$ cat src/rtl/ias_sequencer.sv
// ias_sequencer: multi-cycle control sequencer for the IAS datapath.
// Walks fetch / decode / execute / write-back, runs the left (IR) and right
// (IBR) instruction halves of each fetched word, stalls on memory wait
// states, times the multiplier and parks in HALT until reset.
module ias_sequencer #(
    parameter int OPCODE_W   = 8,
    parameter int MUL_CYCLES = 4
) (
    input  logic                clk,
    input  logic                reset,
    input  logic [OPCODE_W-1:0] opcode,
    input  logic                mem_ready,
    input  logic                ac_negative,
    output logic                mem_read,
    output logic                mem_write,
    output logic                load_ir,
    output logic                load_ibr,
    output logic                increment_pc,
    output logic                load_pc,
    output logic                load_ac,
    output logic                load_mq,
    output logic [1:0]          alu_op,
    output logic                half_sel,
    output logic                halted,
    output logic                illegal_op
);

    localparam int CNT_W = $clog2(MUL_CYCLES + 1);

    localparam logic [OPCODE_W-1:0] OP_LOAD  = OPCODE_W'(8'h01);
    localparam logic [OPCODE_W-1:0] OP_STOR  = OPCODE_W'(8'h21);
    localparam logic [OPCODE_W-1:0] OP_ADD   = OPCODE_W'(8'h05);
    localparam logic [OPCODE_W-1:0] OP_SUB   = OPCODE_W'(8'h06);
    localparam logic [OPCODE_W-1:0] OP_LDMQM = OPCODE_W'(8'h09);
    localparam logic [OPCODE_W-1:0] OP_LDMQ  = OPCODE_W'(8'h0A);
    localparam logic [OPCODE_W-1:0] OP_MUL   = OPCODE_W'(8'h0B);
    localparam logic [OPCODE_W-1:0] OP_JMPL  = OPCODE_W'(8'h0D);
    localparam logic [OPCODE_W-1:0] OP_JMPR  = OPCODE_W'(8'h0E);
    localparam logic [OPCODE_W-1:0] OP_JPOSL = OPCODE_W'(8'h0F);
    localparam logic [OPCODE_W-1:0] OP_JPOSR = OPCODE_W'(8'h10);
    localparam logic [OPCODE_W-1:0] OP_HALT  = OPCODE_W'(8'hFF);

    typedef enum logic [2:0] {
        S_FETCH,
        S_DECODE,
        S_EXECUTE,
        S_MULWAIT,
        S_WRITE_BACK,
        S_HALT
    } state_t;

    state_t              state;
    logic                half;
    logic                start_half;
    logic                jump_taken;
    logic [OPCODE_W-1:0] op_reg;
    logic [CNT_W-1:0]    mul_cnt;
    logic                take_jump;

    // Jump decision for the latched opcode; conditional jumps look at the AC sign only here.
    always_comb begin
        take_jump = 1'b0;
        if (op_reg == OP_JMPL || op_reg == OP_JMPR)
            take_jump = 1'b1;
        else if (op_reg == OP_JPOSL || op_reg == OP_JPOSR)
            take_jump = ~ac_negative;
    end

    // Sequencer state, instruction-half tracking and multiplier countdown.
    always_ff @(posedge clk or posedge reset) begin
        if (reset) begin
            state      <= S_FETCH;
            half       <= 1'b0;
            start_half <= 1'b0;
            jump_taken <= 1'b0;
            op_reg     <= '0;
            mul_cnt    <= '0;
        end else begin
            case (state)
                S_FETCH: begin
                    if (mem_ready) begin
                        half  <= start_half;
                        state <= S_DECODE;
                    end
                end
                S_DECODE: begin
                    op_reg <= opcode;
                    state  <= (opcode == OP_HALT) ? S_HALT : S_EXECUTE;
                end
                S_EXECUTE: begin
                    case (op_reg)
                        OP_LOAD, OP_ADD, OP_SUB, OP_LDMQM, OP_STOR: begin
                            if (mem_ready)
                                state <= S_WRITE_BACK;
                        end
                        OP_MUL: begin
                            if (mem_ready) begin
                                mul_cnt <= CNT_W'(MUL_CYCLES);
                                state   <= S_MULWAIT;
                            end
                        end
                        OP_JMPL, OP_JPOSL: begin
                            if (take_jump) begin
                                jump_taken <= 1'b1;
                                start_half <= 1'b0;
                            end
                            state <= S_WRITE_BACK;
                        end
                        OP_JMPR, OP_JPOSR: begin
                            if (take_jump) begin
                                jump_taken <= 1'b1;
                                start_half <= 1'b1;
                            end
                            state <= S_WRITE_BACK;
                        end
                        default: state <= S_WRITE_BACK;
                    endcase
                end
                S_MULWAIT: begin
                    mul_cnt <= mul_cnt - CNT_W'(1);
                    if (mul_cnt == CNT_W'(1))
                        state <= S_WRITE_BACK;
                end
                S_WRITE_BACK: begin
                    if (jump_taken) begin
                        jump_taken <= 1'b0;
                        state      <= S_FETCH;
                    end else if (!half) begin
                        // Right half is already sitting in IBR: no fetch needed.
                        half  <= 1'b1;
                        state <= S_DECODE;
                    end else begin
                        start_half <= 1'b0;
                        state      <= S_FETCH;
                    end
                end
                S_HALT:  state <= S_HALT;
                default: state <= S_FETCH;
            endcase
        end
    end

    // Control strobes decoded from state; reset forces them all low immediately.
    always_comb begin
        mem_read     = 1'b0;
        mem_write    = 1'b0;
        load_ir      = 1'b0;
        load_ibr     = 1'b0;
        increment_pc = 1'b0;
        load_pc      = 1'b0;
        load_ac      = 1'b0;
        load_mq      = 1'b0;
        alu_op       = 2'b00;
        half_sel     = 1'b0;
        halted       = 1'b0;
        illegal_op   = 1'b0;
        if (!reset) begin
            half_sel = half;
            case (state)
                S_FETCH: begin
                    mem_read = 1'b1;
                    if (mem_ready) begin
                        load_ir      = 1'b1;
                        load_ibr     = 1'b1;
                        increment_pc = 1'b1;
                    end
                end
                S_EXECUTE: begin
                    case (op_reg)
                        OP_LOAD: begin
                            mem_read = 1'b1;
                            load_ac  = mem_ready;
                        end
                        OP_ADD: begin
                            mem_read = 1'b1;
                            load_ac  = mem_ready;
                            alu_op   = mem_ready ? 2'b01 : 2'b00;
                        end
                        OP_SUB: begin
                            mem_read = 1'b1;
                            load_ac  = mem_ready;
                            alu_op   = mem_ready ? 2'b10 : 2'b00;
                        end
                        OP_LDMQM: begin
                            mem_read = 1'b1;
                            load_mq  = mem_ready;
                        end
                        OP_STOR:  mem_write = 1'b1;
                        OP_LDMQ:  load_ac   = 1'b1;
                        OP_MUL:   mem_read  = 1'b1;
                        OP_JMPL, OP_JMPR, OP_JPOSL, OP_JPOSR: load_pc = take_jump;
                        default:  illegal_op = 1'b1;
                    endcase
                end
                S_MULWAIT: begin
                    if (mul_cnt == CNT_W'(1)) begin
                        load_ac = 1'b1;
                        load_mq = 1'b1;
                        alu_op  = 2'b11;
                    end
                end
                S_HALT:  halted = 1'b1;
                default: ;
            endcase
        end
    end

endmodule

$ cat config.mk
export PLATFORM = ihp-sg13g2
export DESIGN_NAME = ias_sequencer
export DESIGN_NICKNAME = d
export VERILOG_FILES = /design/src/rtl/ias_sequencer.sv
export SDC_FILE = /design/constraint.sdc
export NUM_CORES = 1
export LEC_CHECK = 0
export ABC_AREA = 1
export BUFFER_PORTS_ARGS = -buffer_cell sg13g2_buf_2
export CAP_MARGIN = 20
export CORE_MARGIN = 35
export CORE_UTILIZATION = 35
export DETAILED_ROUTE_END_ITERATION = 8
export GPL_TIMING_DRIVEN = 0
export PLACE_DENSITY = 0.61
export SYNTH_ARGS = -nofsm -noshare
export SYNTH_HDL_FRONTEND = slang
export SYNTH_SLANG_ARGS = --single-unit
$ cat constraint.sdc
create_clock -name clk -period 1.3 [get_ports clk]
set_clock_uncertainty 0.15 [all_clocks]
set_input_delay 0.195 -clock clk [delete_from_list [all_inputs] [get_ports clk]]
set_output_delay 0.195 -clock clk [all_outputs]
set_load 0.1 [all_outputs]
$ cat ihp-sg13g2_excerpts/config.mk
# Excerpt of ihp-sg13g2/config.mk
# A value set with ?= is a default, which the design's own settings replace.
export DONT_USE_CELLS += \
sg13g2_lgcp_1 \
sg13g2_sighold \
sg13g2_slgcp_1 \
sg13g2_dfrbp_2
export CORE_MARGIN ?= 17.5
export PLACE_DENSITY ?= 0.65
export MIN_ROUTING_LAYER    ?= Metal2
export MAX_ROUTING_LAYER    ?= Metal5
$ cat ihp-sg13g2_excerpts/tech.lef
# Excerpt of ihp-sg13g2/lef/sg13g2_tech.lef
LAYER Metal1
  TYPE ROUTING ;
  DIRECTION HORIZONTAL ;
  PITCH 0.42 ;
  WIDTH 0.16 ;
END Metal1
LAYER Metal2
  TYPE ROUTING ;
  DIRECTION VERTICAL ;
  PITCH 0.48 ;
  WIDTH 0.20 ;
END Metal2
LAYER Metal3
  TYPE ROUTING ;
  DIRECTION HORIZONTAL ;
  PITCH 0.42 ;
  WIDTH 0.20 ;
END Metal3
LAYER Metal4
  TYPE ROUTING ;
  DIRECTION VERTICAL ;
  PITCH 0.48 ;
  WIDTH 0.20 ;
END Metal4
LAYER Metal5
  TYPE ROUTING ;
  DIRECTION HORIZONTAL ;
  PITCH 0.42 ;
  WIDTH 0.20 ;
END Metal5
# Excerpt of ihp-sg13g2/lef/sg13g2_stdcell.lef
SITE CoreSite
  CLASS CORE ;
  SIZE 0.48 BY 3.78 ;
END CoreSite
$ cat ihp-sg13g2_excerpts/setRC.tcl
# Excerpt of ihp-sg13g2/setRC.tcl
# kohm/um and pF/um, for estimates until the routed wires are extracted.
set_layer_rc -layer Metal2 -resistance 2.53519E-03 -capacitance 1.69121E-04
set_layer_rc -layer Metal3 -resistance 1.54329E-03 -capacitance 1.82832E-04
set_layer_rc -layer Metal4 -resistance 6.31424E-04 -capacitance 1.66454E-04
set_layer_rc -layer Metal5 -resistance 6.84051E-04 -capacitance 8.57431E-05
set_wire_rc -signal -resistance 2.07259E-03 -capacitance 1.73072E-04
set_wire_rc -clock -resistance 2.48603E-03 -capacitance 1.44812E-04
$ cat ihp-sg13g2_excerpts/cells.lib
/* Parts of the Liberty data used for synthesis and timing (excerpt, values as in the source).
   Cells: for some kinds of gate, the type with the most instances after synthesis of run 1. Some
   cells of the worst setup path after layout of run 1 are included. Delay tables are given for some
   arcs of that path, cut to the rows and columns near its slews and loads. Further tables are
   examples, with their first few index points only. Everything else is left out. */
/* ihp-sg13g2/lib/sg13g2_stdcell_typ_1p20V_25C.lib */
library (sg13g2_stdcell_typ_1p20V_25C) {
  delay_model : table_lookup;
  capacitive_load_unit (1,pf);
  leakage_power_unit : "1pW";
  time_unit : "1ns";
  voltage_unit : "1V";
  nom_temperature : 25;
  nom_voltage : 1.2;
  operating_conditions (sg13g2_stdcell_typ_1p20V_25C) {
    process : 1;
    temperature : 25;
    voltage : 1.2;
  }
  lu_table_template (TIMING_DELAY_7x7ds1) {
    variable_1 : input_net_transition;
    variable_2 : total_output_net_capacitance;
  }
  power_lut_template (passive_POWER_7x1ds1) {
    variable_1 : input_transition_time;
  }
  cell (sg13g2_a21oi_2) {
    area : 14.5152;
    pin (Y) {
      direction : "output";
      function : "!((A1*A2)+B1)";
      timing () {
        related_pin : "A1";
        timing_sense : negative_unate;
        timing_type : combinational;
        cell_rise (TIMING_DELAY_7x7ds1) {
          index_1 ("0.0186, 0.0966, 0.174");
          index_2 ("0.001, 0.0468, 0.078");
          values ( \
            "0.0426892, 0.17852, 0.269002", \
            "0.0672979, 0.210893, 0.301835", \
            "0.0802396, 0.238021, 0.330107" \
          );
        }
      }
    }
    pin (A1) {
      direction : "input";
      capacitance : 0.00581304;
      rise_capacitance : 0.00575811;
      fall_capacitance : 0.00586796;
    }
    pin (A2) {
      direction : "input";
      capacitance : 0.00608028;
      rise_capacitance : 0.00617136;
      fall_capacitance : 0.0059892;
    }
    pin (B1) {
      direction : "input";
      capacitance : 0.00564011;
      rise_capacitance : 0.00578165;
      fall_capacitance : 0.00549856;
    }
  }
  cell (sg13g2_buf_8) {
    area : 23.5872;
    pin (X) {
      direction : "output";
      function : "A";
      timing () {
        related_pin : "A";
        timing_sense : positive_unate;
        timing_type : combinational;
        cell_rise (TIMING_DELAY_7x7ds1) {
          index_1 ("0.0186, 0.0966");
          index_2 ("0.001, 0.1872, 0.312");
          values ( \
            "0.0558704, 0.128711, 0.172578", \
            "0.0936785, 0.167695, 0.211413" \
          );
        }
      }
    }
    pin (A) {
      direction : "input";
      capacitance : 0.00856578;
      rise_capacitance : 0.00870885;
      fall_capacitance : 0.00842272;
    }
  }
  cell (sg13g2_dfrbpq_1) {
    area : 48.9888;
    cell_leakage_power : 510.516;
    pin (Q) {
      direction : "output";
      function : "IQ";
    }
    pin (CLK) {
      direction : "input";
      capacitance : 0.00276968;
      rise_capacitance : 0.00296935;
      fall_capacitance : 0.00253673;
      internal_power () {
        rise_power (passive_POWER_7x1ds1) {
          index_1 ("0.0186, 0.0966, 0.174");
          values ( \
            "0.0110468, 0.0106605, 0.0106869" \
          );
        }
      }
    }
    pin (D) {
      direction : "input";
      capacitance : 0.00141962;
      rise_capacitance : 0.00140953;
      fall_capacitance : 0.00142972;
    }
    pin (RESET_B) {
      direction : "input";
      capacitance : 0.00508666;
      rise_capacitance : 0.00509659;
      fall_capacitance : 0.00507838;
    }
    ff (IQ,IQN) {
      clear : "RESET_B'";
      clocked_on : "CLK";
      next_state : "D";
    }
  }
  cell (sg13g2_dfrbpq_2) {
    area : 50.8032;
    pin (Q) {
      direction : "output";
      function : "IQ";
      timing () {
        related_pin : "CLK";
        timing_sense : non_unate;
        timing_type : rising_edge;
        cell_fall (TIMING_DELAY_7x7ds1) {
          index_1 ("0.0186, 0.0966");
          index_2 ("0.001, 0.0468, 0.078");
          values ( \
            "0.166796, 0.229169, 0.264228", \
            "0.204373, 0.266674, 0.301771" \
          );
        }
      }
    }
    pin (CLK) {
      direction : "input";
      capacitance : 0.00277906;
      rise_capacitance : 0.00297907;
      fall_capacitance : 0.00254571;
    }
    pin (D) {
      direction : "input";
      capacitance : 0.00142328;
      rise_capacitance : 0.00141333;
      fall_capacitance : 0.00143324;
    }
    pin (RESET_B) {
      direction : "input";
      capacitance : 0.00513072;
      rise_capacitance : 0.00514108;
      fall_capacitance : 0.00512209;
    }
    ff (IQ,IQN) {
      clear : "RESET_B'";
      clocked_on : "CLK";
      next_state : "D";
    }
  }
  cell (sg13g2_inv_1) {
    area : 5.4432;
    cell_leakage_power : 63.0032;
    pin (Y) {
      direction : "output";
      function : "!(A)";
    }
    pin (A) {
      direction : "input";
      capacitance : 0.00286745;
      rise_capacitance : 0.0029192;
      fall_capacitance : 0.00281571;
    }
  }
  cell (sg13g2_inv_2) {
    area : 7.2576;
    pin (Y) {
      direction : "output";
      function : "!(A)";
      timing () {
        related_pin : "A";
        timing_sense : negative_unate;
        timing_type : combinational;
        cell_rise (TIMING_DELAY_7x7ds1) {
          index_1 ("0.0186, 0.0966, 0.174");
          index_2 ("0.001, 0.0468");
          values ( \
            "0.0178818, 0.0843021", \
            "0.0336635, 0.126716", \
            "0.0413265, 0.160105" \
          );
        }
      }
    }
    pin (A) {
      direction : "input";
      capacitance : 0.00567488;
      rise_capacitance : 0.0057764;
      fall_capacitance : 0.00557335;
    }
  }
  cell (sg13g2_nand2_1) {
    area : 7.2576;
    cell_leakage_power : 81.2456;
    pin (Y) {
      direction : "output";
      function : "!(A*B)";
    }
    pin (A) {
      direction : "input";
      capacitance : 0.00288593;
      rise_capacitance : 0.00292764;
      fall_capacitance : 0.00284422;
    }
    pin (B) {
      direction : "input";
      capacitance : 0.00297812;
      rise_capacitance : 0.00309603;
      fall_capacitance : 0.0028602;
    }
  }
  cell (sg13g2_nand3_1) {
    area : 9.072;
    pin (Y) {
      direction : "output";
      function : "!(A*B*C)";
      timing () {
        related_pin : "A";
        timing_sense : negative_unate;
        timing_type : combinational;
        cell_fall (TIMING_DELAY_7x7ds1) {
          index_1 ("0.0186, 0.0966, 0.174");
          index_2 ("0.001, 0.0234");
          values ( \
            "0.0439296, 0.180243", \
            "0.0694206, 0.217081", \
            "0.0856332, 0.252329" \
          );
        }
      }
    }
    pin (A) {
      direction : "input";
      capacitance : 0.00287977;
      rise_capacitance : 0.00291574;
      fall_capacitance : 0.0028438;
    }
    pin (B) {
      direction : "input";
      capacitance : 0.00300949;
      rise_capacitance : 0.00311491;
      fall_capacitance : 0.00290407;
    }
    pin (C) {
      direction : "input";
      capacitance : 0.00297917;
      rise_capacitance : 0.00310025;
      fall_capacitance : 0.00285809;
    }
  }
  cell (sg13g2_nor2_1) {
    area : 7.2576;
    cell_leakage_power : 82.9235;
    pin (Y) {
      direction : "output";
      function : "!(A+B)";
    }
    pin (A) {
      direction : "input";
      capacitance : 0.00304068;
      rise_capacitance : 0.00301218;
      fall_capacitance : 0.00306918;
    }
    pin (B) {
      direction : "input";
      capacitance : 0.00291906;
      rise_capacitance : 0.00299277;
      fall_capacitance : 0.00284534;
    }
  }
  cell (sg13g2_nor2_2) {
    area : 10.8864;
    pin (Y) {
      direction : "output";
      function : "!(A+B)";
      timing () {
        related_pin : "A";
        timing_sense : negative_unate;
        timing_type : combinational;
        cell_rise (TIMING_DELAY_7x7ds1) {
          index_1 ("0.0186, 0.0966");
          index_2 ("0.001, 0.0234, 0.039");
          values ( \
            "0.0393946, 0.106203, 0.15156", \
            "0.0627281, 0.136898, 0.183051" \
          );
        }
      }
    }
    pin (A) {
      direction : "input";
      capacitance : 0.00580332;
      rise_capacitance : 0.0057576;
      fall_capacitance : 0.00584904;
    }
    pin (B) {
      direction : "input";
      capacitance : 0.00560432;
      rise_capacitance : 0.00575112;
      fall_capacitance : 0.00545751;
    }
  }
}
; Use of the excerpt's cells after synthesis of run 1
[synth_cells_by_type]
columns = lib_cell, count, area_um2
row1 = nand2_1, 33, 239.5
row2 = nor2_1, 24, 174.2
row3 = inv_1, 22, 119.8
row4 = dfrbpq_1, 17, 832.8
row5 = nand3_1, 13, 117.9
row6 = nor2_2, 1, 10.9
row7 = inv_2, 1, 7.3
row8 = other types (15), 54, 538.8
row9 = all cells, 165, 2041.1

; Worst setup path after layout of run 1, arc by arc
; Extracted parasitics: loads include the wires, and delays are computed at the effective capacitance, not at the whole load.
[layout_launch]
path_kind = flip-flop to output port
launch_clock_arrival_ns = 0.1854
[layout_path_arcs]
columns = lib_cell, arc, edge_in_out, input_wire_delay_ns, input_slew_ns, output_load_pF, arc_delay_ns, t_out_ns
row1 = dfrbpq_2, CLK->Q, rise->fall, 0.0000, 0.0387, 0.0097, 0.1883, 0.3737
row2 = nor2_2, A->Y, fall->rise, 0.0001, 0.0286, 0.0081, 0.0639, 0.4376
row3 = nand3_1, A->Y, rise->fall, 0.0001, 0.0508, 0.0044, 0.0761, 0.5138
row4 = buf_4, A->X, fall->fall, 0.0000, 0.0644, 0.0359, 0.1086, 0.6224
row5 = buf_1, A->X, fall->fall, 0.0005, 0.0418, 0.0076, 0.0788, 0.7018
row6 = nor2_2, B->Y, fall->rise, 0.0001, 0.0332, 0.0093, 0.0610, 0.7629
row7 = nor2_2, B->Y, rise->fall, 0.0001, 0.0584, 0.0167, 0.0562, 0.8192
row8 = inv_2, A->Y, fall->rise, 0.0002, 0.0545, 0.0114, 0.0429, 0.8622
row9 = a22oi_1, A1->Y, rise->fall, 0.0000, 0.0354, 0.0079, 0.0814, 0.9436
row10 = a21oi_2, A1->Y, fall->rise, 0.0001, 0.0765, 0.0138, 0.1006, 1.0443
row11 = buf_8, A->X, rise->rise, 0.0002, 0.0897, 0.1066, 0.1298, 1.1743
[layout_capture]
arrival_ns = 1.1782
t_required_ns = 0.9550
path_slack_ns = -0.2232

==> impl.org, run 1 <==
** Status
- Run status :: finished with violations
- The final reports fail on setup timing.

** STA
- At the pin with the least slew margin, the transition time is 0.221 ns.
- Subtracting the final worst setup slack from the clock period gives 1.52 ns.
- Rel. slew slack :: 0.912
- Final Setup Violations :: 17
- Setup repair after global routing missed its margin :: yes
- Worst hold slack :: 0.0249 ns
- The max-slew violation count was 0.
- Final worst path period share :: 1.17
- In the post-route analysis, the smallest setup slack over all paths is -0.223 ns.
- Max Freq :: 657 MHz
- The hold violation total from the final report is 0.
- After routing, the total negative slack on setup checks comes to -1.82 ns.
- Number of max-fanout violations in the final report :: 0

** Yosys
- Syn nets :: 177
- Avg Inst Size Synth :: 12.4 sq um
- Fraction of synthesized cell area taken by the top area cell type :: 0.408
- dfrbpq_1 takes more of the synthesized area than any other cell.
- Warnings from Yosys :: 1
- Synthesis handed over a netlist of 165 instances.
- Number of distinct library cell variants in the gate-level netlist after synthesis :: 22
- Seq/Total Area, Yosys :: 0.408
- Most instantiated flip-flop cell in the synthesis netlist :: dfrbpq_1
- Leading cell types by total area after synthesis :: dfrbpq_1, nand2_1, nor2_1
- The mapped netlist covers 2040 sq um.
- Register bit total from synthesis :: 17

** Setup path
- Path depth of the worst reg2reg path :: 12
- Together, buffers and inverters on the worst path number 4.
- Worst EP required :: 0.95 ns
- Crit-path leading delay family :: buffers and inverters
- Data arrival time at the worst-slack endpoint :: 1.18 ns
- STA classifies the critical path endpoint as an output port.
- By instance count, the cell type seen most on the critical path is nor2_2.
- CP startpoint kind :: flip-flop
- Walking the worst path, the cells encountered are nor2_2, nand3_1, buf_4, buf_1, nor2_2, nor2_2, inv_2, a22oi_1, a21oi_2, buf_8.
- The critical path is of the reg2out type.
- Depth of the critical timing path with buffers and inverters included :: 10
- Worst path slowest cell :: dfrbpq_2
- Largest stage delay, worst path :: 0.19 ns
- Peak fanout along the critical path :: 6

** Global route
- Entering global routing, the biggest net connects 9 pins.
- The first global-routing pass estimated 7.99 mm of wire.
- Via count of the first global-routing pass :: 1261
- The initial antenna violation count is 0.
- GRT Util Overall :: 0.0329
- Summed over all layers, the global routing overflow is 0.

** Finish
- The library cells used most frequently in the layout, excluding fill and tap cells, are buf_1, buf_2, nand2_1.
- Post-layout net count :: 256
- Fin area :: 3160 sq um
- The repair_antennas step left the layout with diodes totalling 0.
- The register with the most flip-flops in the layout has 8 of them.
- In the final layout, flip-flops and latches occupy 846 sq um.
- Compared with the post-synthesis result, the final layout area differs by 54.8%.
- Final core utilization :: 0.577
- Multi-input logic area :: 1220 sq um
- Total of fill cells in the finished design :: 328
- Leading cell type in the layout, fill and taps excluded :: buf_1
- Ratio of cells with drive above 1 in the final layout :: 0.420

** Detailed routing
- Dividing the detail-routed wire length by the instance count gives 22.5 um.
- The first detailed-routing pass took 4 iterations.
- Antenna-violating nets left :: 0
- Routed length on Metal2 :: 2.78 mm
- Via count normalized by instance count :: 5.52
- In the routed design, unresolved DRC markers number 0.
- Summed over all nets, wire length on Metal3 after detailed routing comes to 2.48 mm.
- The routed layout has 1353 vias.
- Wirelength, routed :: 5.51 mm
- The detailed router finished its first iteration with 62 violations.
- In the detailed route, the total length drawn on Metal4 is 236 um.

** Place
- The congestion estimate from routability-driven global placement came to 0.511.
- HPWL after DPL :: 3.91 mm
- Pre-CTS setup slack :: -0.428 ns
- The placed instances occupy a cell area of 2390 sq um.
- Buffers placed on the I/O ports in this run total 24.

** Clock network
- H-tree lvl count :: 2
- Number of sinks handled by clock tree synthesis :: 17
- The tree is rooted in a buf_4.
- Num CTS Buffers :: 5
- Clock latency on the worst-skew pair, taken at its later pin, is 0.19 ns.
- CTS tree :: done
- Clock-pin slew was measured on the worst setup and hold paths at 0.04 ns.
- After clock tree synthesis, the flow added hold-fix buffers numbering 0.
- The clock passes through at most 2 buffers.

** Power and ir drop
- The internal portion of the total power is 1730 uW.
- In this run the static leakage power is 0.166 uW.
- Part of the power in registers :: 0.430
- For this design the total switching power over the nets is 996 uW.
- Largest vdd supply drop :: 11.6 mV
- Share of power burned in the clock network :: 0.101
- For this design the ratio of total power to cell area is 861 nW/um^2.
- Of the total power, the share spent switching nets is 0.366.
- Of the total power, combinational logic draws 0.468.

** Floorplanning
- Inserted tap cell count :: 0
- Pin placement for this block handled 25 I/O pins.
- In this run the standard cell core region covers 5480 sq um.
- From bottom edge to top edge, the die measures 146 um.
- The initial utilization of the core area, before any placement, comes to 0.372.
- The die covers 21400 sq um.
- Measured along the x axis, the die boundary spans 146 um.
- The floorplan has 19 rows.

** Worst hold path
- Worst hold path type :: in2reg
- Cell count of the worst hold path :: 3

** Job
- Max cap viols :: 0
-- kinds of logic (layout without fill, tap and decap cells) --
kind of cell    count (synthesis)  after routing  synth area share
buf+inv                        27            107            0.0764
simple gates                   93             93             0.378
mux                             2              2            0.0187
flops                          17             17             0.408
compound gates                 26             26             0.119
-- repair_timing --
item / 4_1_cts / 5_1_grt
setup endpoints to repair: 24 / 22
setup buffers: 29 / 21
pin swaps: 13 / 15
gates resized for setup: 48 / 25
-- per-stage QoR --
stage	total power [uW]	cells
finish	2720	245
global route	2870	245
CTS	2540	229
detailed placement	2050	193
global placement	2020	189
floorplan	1840	165
-- worst min-delay path: stages --
cell     delay [ns]
buf_2          0.06
nand2_1        0.04
o21ai_1        0.04
-- routing by layer --
metal   GRT usage  up-vias  share of wire
Metal2     0.0774      594           0.50
Metal4          0        4          0.043
Metal3     0.0562       41           0.45
Metal1          -      714              -
Metal5          0        -         0.0036
-- path summary, 6_finish.rpt --
check                           startpoint  slack, ns          to
min in group asynchronous            reset       0.10    state[2]
worst min-delay path             opcode[3]       0.02   op_reg[3]
worst min register to register  start_half       0.15        half
worst max register to register   op_reg[6]      -0.06  mul_cnt[2]
worst max-delay path             op_reg[6]      -0.22     load_ac
max in group asynchronous            reset       0.52   op_reg[4]
-- power by group through the flow --
| stage | Combinational (uW) | Clock [uW] | Sequential (uW) |
|---|---|---|---|
| 6_report | 1280 | 275 | 1170 |
| 5_1_grt | 1370 | 305 | 1190 |
| 4_1_cts | 1090 | 285 | 1170 |
| 3_5_place_dp | 890 | 0 | 1160 |
| 3_3_place_gp | 869 | 0 | 1150 |
| 2_1_floorplan | 716 | 0 | 1130 |
-- cells in the mapped netlist, types with 3 or more instances --
| library cell | count |
|---|---|
| nand2_1 | 33 |
| nor2_1 | 24 |
| inv_1 | 22 |
| dfrbpq_1 | 17 |
| nand3_1 | 13 |
| a21oi_1 | 12 |
| o21ai_1 | 11 |
| nor3_1 | 7 |
| buf_1 | 4 |
| nand2b_1 | 3 |
| nand4_1 | 3 |
| nor2b_1 | 3 |
-- cell type report --
cell class | instances | area share
clock inverters | 3 | 0.00517
clock buffers | 5 | 0.0230
repair buffers | 73 | 0.257
multi-input cells | 121 | 0.387
flip-flops and latches | 17 | 0.268
plain buffers | 3 | 0.0126
inverters | 23 | 0.0476
No activity file was read; power rests on OpenSTA's default activity.
==> inputs of run 2 (changes only) <==
CORE_UTILIZATION = 50   (was 35)
PLACE_DENSITY = 0.77   (was 0.61)
==> run 2 against run 1 <==
Compared with the run above:
- utilization grew 20 points
- critical endpoint unchanged
- the run still ends with setup timing unresolved
- sequential power is essentially flat
- largest cell class unchanged
- combinational power shrank 9%
- critical path type unchanged
- sequential share of layout area grew 1.5 points
- cell area shrank 5.6%
- clock power shrank 21%
- worst setup slack lost 0.12 ns
- die area shrank 16%
- cell count shrank 4.9%
==> impl.org, run 2 (synthesized netlist as in run 1, its figures left out) <==
** Finish
- The post-layout instance area came to 2980 sq um (-5.6%).
- The library cells used most frequently in the layout, excluding fill and tap cells, are buf_1, buf_2, nand2_1.
- From synthesis to final layout, the design area changed by 46.2%.
- The library cell used most frequently in the layout, excluding fill and tap cells, is buf_1.
- Ant diodes :: 0 (unchanged)
- The number of nets in the layout is 244 (-4.7%).
- The flip-flop count of the largest register, all copies and words added is 8 (unchanged).
- The share of layout cells above drive strength 1 is 0.408 (-0.0127).
- The non-filler instance count after layout was 233 (-4.9%).

** Floorplanning
- Number of primary I/O pins :: 25 (unchanged)
- The starting density of the core is 0.529 (+0.156).
- Area of the core :: 3860 sq um (-30%)
- Horiz. Die Dim :: 134 um (-8.5%)
- Die height :: 134 um (-8.5%)
- The number of rows created at floorplan was 16 (-3).
- Inserted tap cell count :: 0 (unchanged)
- Die area :: 17900 sq um (-16%)

** Place
- The total instance count after detailed placement was 194 (+0.52%).
- The estimated wirelength of the detail-placed design is 3.77 mm (-3.6%).
- The post-placement worst setup slack came to -0.374 ns (+0.0541 ns).
- The placed instance area was 2400 sq um (+0.30%).
- Port bufs :: 24 (unchanged)
- Routability-driven placement congestion ratio :: 0.496 (-3.0%)

** Detailed routing
- Wirelength, routed :: 5.68 mm (+2.9%)
- The DRC violation total after the first TritonRoute iteration is 104 (+68%).
- Wire length per cell after detailed routing :: 24.4 um (+8.2%)
- DRT Pass-1 Iters :: 4 (unchanged)
- Via count normalized by instance count :: 5.91 (+7.1%)
- The remaining antenna violation count was 0 (unchanged).
- The via count was 1378 (+1.8%).
- The residual DRC count came to 0 (unchanged).

** Power and ir drop
- Largest vdd supply drop :: 9.71 mV (-17%)
- The switching part of the total power was 0.384 (+0.0180).
- Share of power burned in the clock network :: 0.085 (-0.016)
- Sw power :: 979 uW (-1.8%)
- The total power divided by cell area was 854 nW/um^2 (-0.83%).
- The leakage power of the design was 0.0829 uW (-50%).
- The power share of the combinational group was 0.457 (-0.011).
- Internal power :: 1570 uW (-9.0%)
- The sequential fraction of design power was 0.458 (+0.028).

** Worst hold path
- Beginning of the worst hold path :: opcode[4]
- Cell count of the worst hold path :: 3 (unchanged)
- Worst hold path type :: in2reg
- End point of the most critical hold path :: op_reg[4]

** STA
- Final-report hold violation count :: 0 (unchanged)
- Final Setup Violations :: 19 (+2)
- Final critical-path setup slack :: -0.346 ns (-0.123 ns)
- Setup repair after global routing could not meet its margin everywhere.
- Rel. slew slack :: 0.904 (-0.00776)
- The maximum operating frequency was 608 MHz (-7.5%).
- The worst hold-check slack came to 0.0185 ns (-0.00640 ns).
- Setup TNS :: -3.43 ns (-1.62 ns)
- Tmin final :: 1.65 ns (+0.123 ns)
- Number of max-fanout violations in the final report :: 0 (unchanged)
- Number of max-slew violations in the final report :: 0 (unchanged)
- The share of the clock period used by the worst path after layout was 1.27 (+0.0945).
- Worst-margin pin slew :: 0.241 ns (+0.0195 ns)

** Clock network
- The number of hold buffers added after CTS was 0 (unchanged).
- H-tree lvl count :: 2 (unchanged)
- Number of sinks handled by clock tree synthesis :: 17 (unchanged)
- Largest buffer count on any clock path :: 2 (unchanged)
- Clock latency at the later pin of the worst-skew pair :: 0.20 ns (about the same)
- Clock tree root buffer cell :: buf_2
- The number of buffers created by CTS came to 5 (unchanged).
- Clock slew seen by the registers of the worst setup and hold paths :: 0.06 ns (+0.02 ns)
- TritonCTS built the clock tree.

** Setup path
- The startpoint identified for the worst register-to-register timing path is op_reg[6].
- The worst setup path is launched from a flip-flop.
- Data arrival time at the worst-slack endpoint :: 1.30 ns (+0.12 ns)
- Peak fanout along the critical path :: 4 (-2)
- Capture instance of the worst register-to-register path :: start_half
- Worst setup slack for register-to-register paths :: -0.28 ns (-0.22 ns)
- Endpoint kind of the worst setup timing path :: output port
- Path depth of the worst reg2reg path :: 15 (+3)
- The worst endpoint required time is 0.95 ns (about the same).
- The worst setup path is of the reg2out kind.

** Global route
- Total grt overflow :: 0 (unchanged)
- The initial antenna violation count came to 0 (unchanged).
- The global-route wire length before repair was 8.66 mm (+8.4%).
- Largest net degree at the start of global routing :: 9 (unchanged)
- Via count of the first global-routing pass :: 1326 (+5.2%)
- The global-route usage over all layers came to 0.0431 (+0.0101).

** Job
- The total of max-cap violations is 0 (unchanged).

** Status
- Run status :: finished with violations
- Violations in the final reports :: setup timing
-- run 2: cell count changes in the layout (fill, tap and decap cells not counted), moves of 2 or more --
cell,delta
buf_1,-9
buf_4,-6
nand2_1,+4
nand2_2,-4
buf_8,+3
buf_16,-2
buf_2,+2
inv_2,+2
inv_4,-2
-- run 2: worst max path at each step --
stage | startpoint | endpoint | slack (ns) | cells past startpoint
6_report | op_reg[6] | load_ac | -0.35 | 10
5_1_grt | op_reg[5] | load_pc | -0.48 | 9
4_1_cts | op_reg[7] | load_ac | -0.28 | 8
3_5_place_dp | state[2] | load_mq | -0.37 | 8
3_3_place_gp | state[2] | load_mq | -0.32 | 8
2_1_floorplan | state[0] | load_ibr | -0.34 | 4
-- run 2: metrics by stage --
| stage | util | total power [uW] |
|---|---|---|
| after floorplan | - | 1840 |
| after global placement | 0.611 | 2010 |
| after detailed placement | 0.621 | 2040 |
| after CTS | 0.743 | 2410 |
| after global routing | 0.773 | 2670 |
| final | 0.773 | 2550 |
-- run 2: final cells by class --
cell class	instances	area [sq um]
Clock buffer	5	45.4
Buffer	4	49.0
Multi-Input combinational cell	121	1210
Inverter	23	143
Fill cell	152	876
Timing Repair Buffer	60	675
Clock inverter	3	16.3
Sequential cell	17	844
-- run 2: worst max-delay path, stage by stage, from the launching register on --
cell      delay [ns]
dfrbpq_2        0.20
nor2_2          0.08
nand3_1         0.09
buf_4           0.11
buf_1           0.08
nor3_2          0.12
nor2_2          0.09
inv_2           0.05
a22oi_1         0.08
a21oi_2         0.10
buf_8           0.12
-- run 2: metal layers --
layer / track usage / share of wire / routed length, um
Metal2: 0.122 / 0.57 / 3250
Metal3: 0.0556 / 0.36 / 2050
Metal4: 0.00177 / 0.065 / 369
Metal5: 0 / 0 / 0
-- run 2: timing repair --
item	in CTS	in global routing
pin swaps	15	15
resized for setup	43	19
setup buffers	25	13
setup endpoints to repair	23	25
-- run 2: power by group through the flow --
stage	Clock (uW)	Combinational [uW]	Sequential, uW
global route	239	1250	1180
finish	216	1170	1170
CTS	219	1040	1150
global placement	0	863	1140
detailed placement	0	887	1160
floorplan	0	716	1130
==> inputs of run 3 (changes only) <==
==> constraint.sdc (replaced) <==
create_clock -name clk -period 1.3 [get_ports clk]
set_clock_uncertainty 0.15 [all_clocks]
set_input_delay 0.065 -clock clk [delete_from_list [all_inputs] [get_ports clk]]
set_output_delay 0.065 -clock clk [all_outputs]
set_load 0.1 [all_outputs]
==> run 3 against run 2 <==
Compared with the run above:
- the run still ends with setup timing unresolved
- cell area up 5.3%
- total power grew 3.9%
- worst hold slack improved by 0.058 ns
- non-clock buffer count increased by 8
- routed wire length up 17%
- via count up 8.0%
- first-iteration DRC count grew 29%
- critical path depth up 3
- combinational power grew 7%
- utilization up 4.1 points
- sequential cell count unchanged
- critical endpoint is now mul_cnt[0]
==> impl.org, run 3 (synthesized netlist as in run 1, its figures left out) <==
** Detailed routing
- The routed wire length was 6.65 mm (+17%).
- The via count normalized by instance count is 6.17 (+4.4%).
- Total number of vias :: 1488 (+8.0%)
- Wire length per cell after detailed routing :: 27.6 um (+13%)
- Post-route DRC violation count :: 0 (unchanged)
- The DRC violation total after the first TritonRoute iteration was 134 (+29%).
- The remaining antenna violation count was 0 (unchanged).
- The number of detailed-route iterations in the first pass came to 4 (unchanged).

** Global route
- Global-route wire length before repair :: 8.99 mm (+3.7%)
- The initial antenna violation count came to 0 (unchanged).
- The via count of the first global-routing pass came to 1368 (+3.2%).
- GRT Util Overall :: 0.0455 (+0.00245)
- The largest net degree at the start of global routing is 9 (unchanged).
- The global route total overflow came to 0 (unchanged).

** Floorplanning
- The starting density of the core was 0.529 (unchanged).
- Area of the core :: 3860 sq um (unchanged)
- The inserted tap cell count is 0 (unchanged).
- Horiz. Die Dim :: 134 um (unchanged)
- The die footprint was 17900 sq um (unchanged).
- Num rows :: 16 (unchanged)
- The top-level port count is 25 (unchanged).
- Die height :: 134 um (unchanged)

** Clock network
- The buffer levels on the longest clock path came to 2 (unchanged).
- H-tree lvl count :: 2 (unchanged)
- TritonCTS built the clock tree.
- The root buffer cell chosen for the clock tree is buf_2.
- Clock slew seen by the registers of the worst setup and hold paths :: 0.07 ns (about the same)
- The latest clock arrival within the worst-skew pair came to 0.20 ns (about the same).
- The number of sinks on the clock net is 17 (unchanged).
- The number of buffers created by CTS was 5 (unchanged).

** Finish
- Number of standard cells in the final layout excluding fillers :: 241 (+3.4%)
- The post-layout instance area was 3140 sq um (+5.3%).
- Ratio of cells with drive above 1 in the final layout :: 0.378 (-0.0301)
- Compared with the post-synthesis result, the final layout area differs by 54.0%.
- Most used cells in the layout excluding fill and tap cells :: buf_2, nand2_1, buf_1
- The flip-flop count of the largest register, all copies and words added is 8 (unchanged).
- The number of antenna repair diodes is 0 (unchanged).
- The number of inserted filler cells in the final layout came to 140 (-7.9%).
- Post-layout net count :: 252 (+3.3%)
- Leading cell type in the layout, fill and taps excluded :: buf_2

** Power and ir drop
- Leakage Power :: 0.0779 uW (-6.1%)
- The net switching component of the power came to 1040 uW (+5.8%).
- Share of power burned in the clock network :: 0.084 (about the same)
- The total power divided by cell area came to 843 nW/um^2 (-1.4%).
- Largest vdd supply drop :: 12.2 mV (+25%)
- The sum of internal, switching and leakage power came to 2650 uW (+3.9%).
- The sequential fraction of design power is 0.443 (-0.015).
- The internal power component is 1610 uW (+2.7%).
- Fraction of power consumed by combinational cells :: 0.473 (+0.016)
- Switching share of total power :: 0.391 (+0.00706)

** Job
- The total of max-cap violations was 0 (unchanged).

** STA
- Setup TNS :: -3.08 ns (+0.350 ns)
- Final worst path period share :: 1.22 (-0.0457)
- Number of max-slew violations in the final report :: 0 (unchanged)
- Final critical-path setup slack :: -0.287 ns (+0.0594 ns)
- Setup repair after global routing could not meet its margin everywhere.
- Final Setup Violations :: 16 (-3)
- The maximum operating frequency came to 630 MHz (+3.7%).
- Worst hold slack :: 0.0769 ns (+0.0584 ns)
- Number of max-fanout violations in the final report :: 0 (unchanged)
- The hold violation total from the final report was 0 (unchanged).
- The transition time of the tightest slew-check pin came to 0.257 ns (+0.0166 ns).
- The final critical-path required period came to 1.59 ns (-0.0594 ns).
- The worst relative slew slack was 0.897 (-0.00660).

** Setup path
- The peak per-stage delay on the critical path came to 0.21 ns (about the same).
- Worst EP required :: 1.22 ns (+0.27 ns)
- Worst path slowest cell :: dfrbpq_1
- Worst Setup EP :: mul_cnt[0]
- Walking the worst path, the cells encountered are inv_2, nand3_1, buf_4, buf_1, nor3_2, buf_2, nand3_1, nand2_2, buf_2, nand2_2, buf_1, nand2_2, o21ai_1.
- Crit path kind :: reg2reg
- Endpoint kind of the worst setup timing path :: flip-flop
- The register-to-register setup slack came to -0.29 ns (about the same).
- Peak fanout along the critical path :: 4 (unchanged)
- CP startpoint kind :: flip-flop
- In this design, the critical path's most frequently occurring cell is nand2_2.
- Data arrival time at the worst-slack endpoint :: 1.51 ns (+0.21 ns)
- Capture instance of the worst register-to-register path :: mul_cnt[0]
- Path depth of the worst reg2reg path :: 13 (-2)
- Reg-to-reg startpoint :: op_reg[5]
- Source of the critical timing path :: op_reg[5]

** Place
- Instance area after placement :: 2420 sq um (+0.98%)
- The estimated wirelength of the detail-placed design is 3.81 mm (+1.1%).
- The total instance count after detailed placement is 193 (-0.52%).
- The final weighted congestion in routability-driven placement is 0.505 (+2.0%).
- The quantity of I/O buffers inserted on ports came to 24 (unchanged).

** Status
- Run status :: finished with violations
- Violations in the final reports :: setup timing

** Worst hold path
- In this run the most critical hold path is launched from mem_ready.
- The worst hold path belongs to the class in2reg.
[run 3: cell types whose count changed in the layout (fill, tap and decap cells not counted), moves of 2 or more]
| cell | change |
|---|---|
| dlygate4sd3_1 | +10 |
| inv_2 | -2 |
| a21oi_1 | +2 |
| buf_8 | +2 |
| a21oi_2 | -2 |
| buf_1 | -3 |
[run 3: power by group through the flow]
stage | Sequential [uW] | Combinational (uW) | Clock (uW)
after floorplan | 1130 | 735 | 0
after global placement | 1150 | 881 | 0
after detailed placement | 1160 | 909 | 0
after CTS | 1150 | 1100 | 215
after global routing | 1190 | 1340 | 248
final | 1170 | 1250 | 222
[run 3: through the flow]
stage,setup WS [ns],utilization
after global routing,-0.400,0.814
after detailed placement,-0.238,0.627
after CTS,-0.163,0.782
after floorplan,-0.153,-
after global placement,-0.199,0.619
final,-0.287,0.814
[run 3: worst max-delay path, delay by kind of cell, from the launching register on]
kind / cells / cell delay (ns)
simple gates: 6 / 0.51
flops: 1 / 0.21
compound gates: 1 / 0.04
buf+inv: 6 / 0.54
[run 3: final cells by class]
type | count | area (sq um) | area share
Multi-Input combinational cell | 121 | 1190 | 0.379
Sequential cell | 17 | 844 | 0.268
Timing Repair Buffer | 68 | 842 | 0.268
Inverter | 23 | 145 | 0.0462
Buffer | 4 | 61.7 | 0.0196
Clock buffer | 5 | 45.4 | 0.0144
Clock inverter | 3 | 16.3 | 0.00519
[run 3: layer usage]
metal   part of all wire  GRT usage  wire length [um]  up-vias
Metal1                 -          -                 -      700
Metal2              0.55      0.129              3640      665
Metal3              0.35     0.0606              2300      123
Metal4              0.11          0               711        0
Metal5                 0          0                 0        -
[run 3: how the worst min path moves through the flow]
stage                      to  slack, ns  cells after the start
floorplan           op_reg[2]       0.01                      2
global placement    op_reg[5]       0.09                      3
detailed placement  op_reg[4]       0.09                      3
CTS                  state[2]       0.03                      5
global route         state[0]       0.06                      5
finish               state[0]       0.08                      5
[run 3: what timing repair did]
item,4_1_cts,5_1_grt
pin swaps,12,12
hold endpoints to repair,10,0
setup buffers,24,8
gates resized for setup,37,15
endpoints found under the setup margin,24,24
hold buffers,10,0
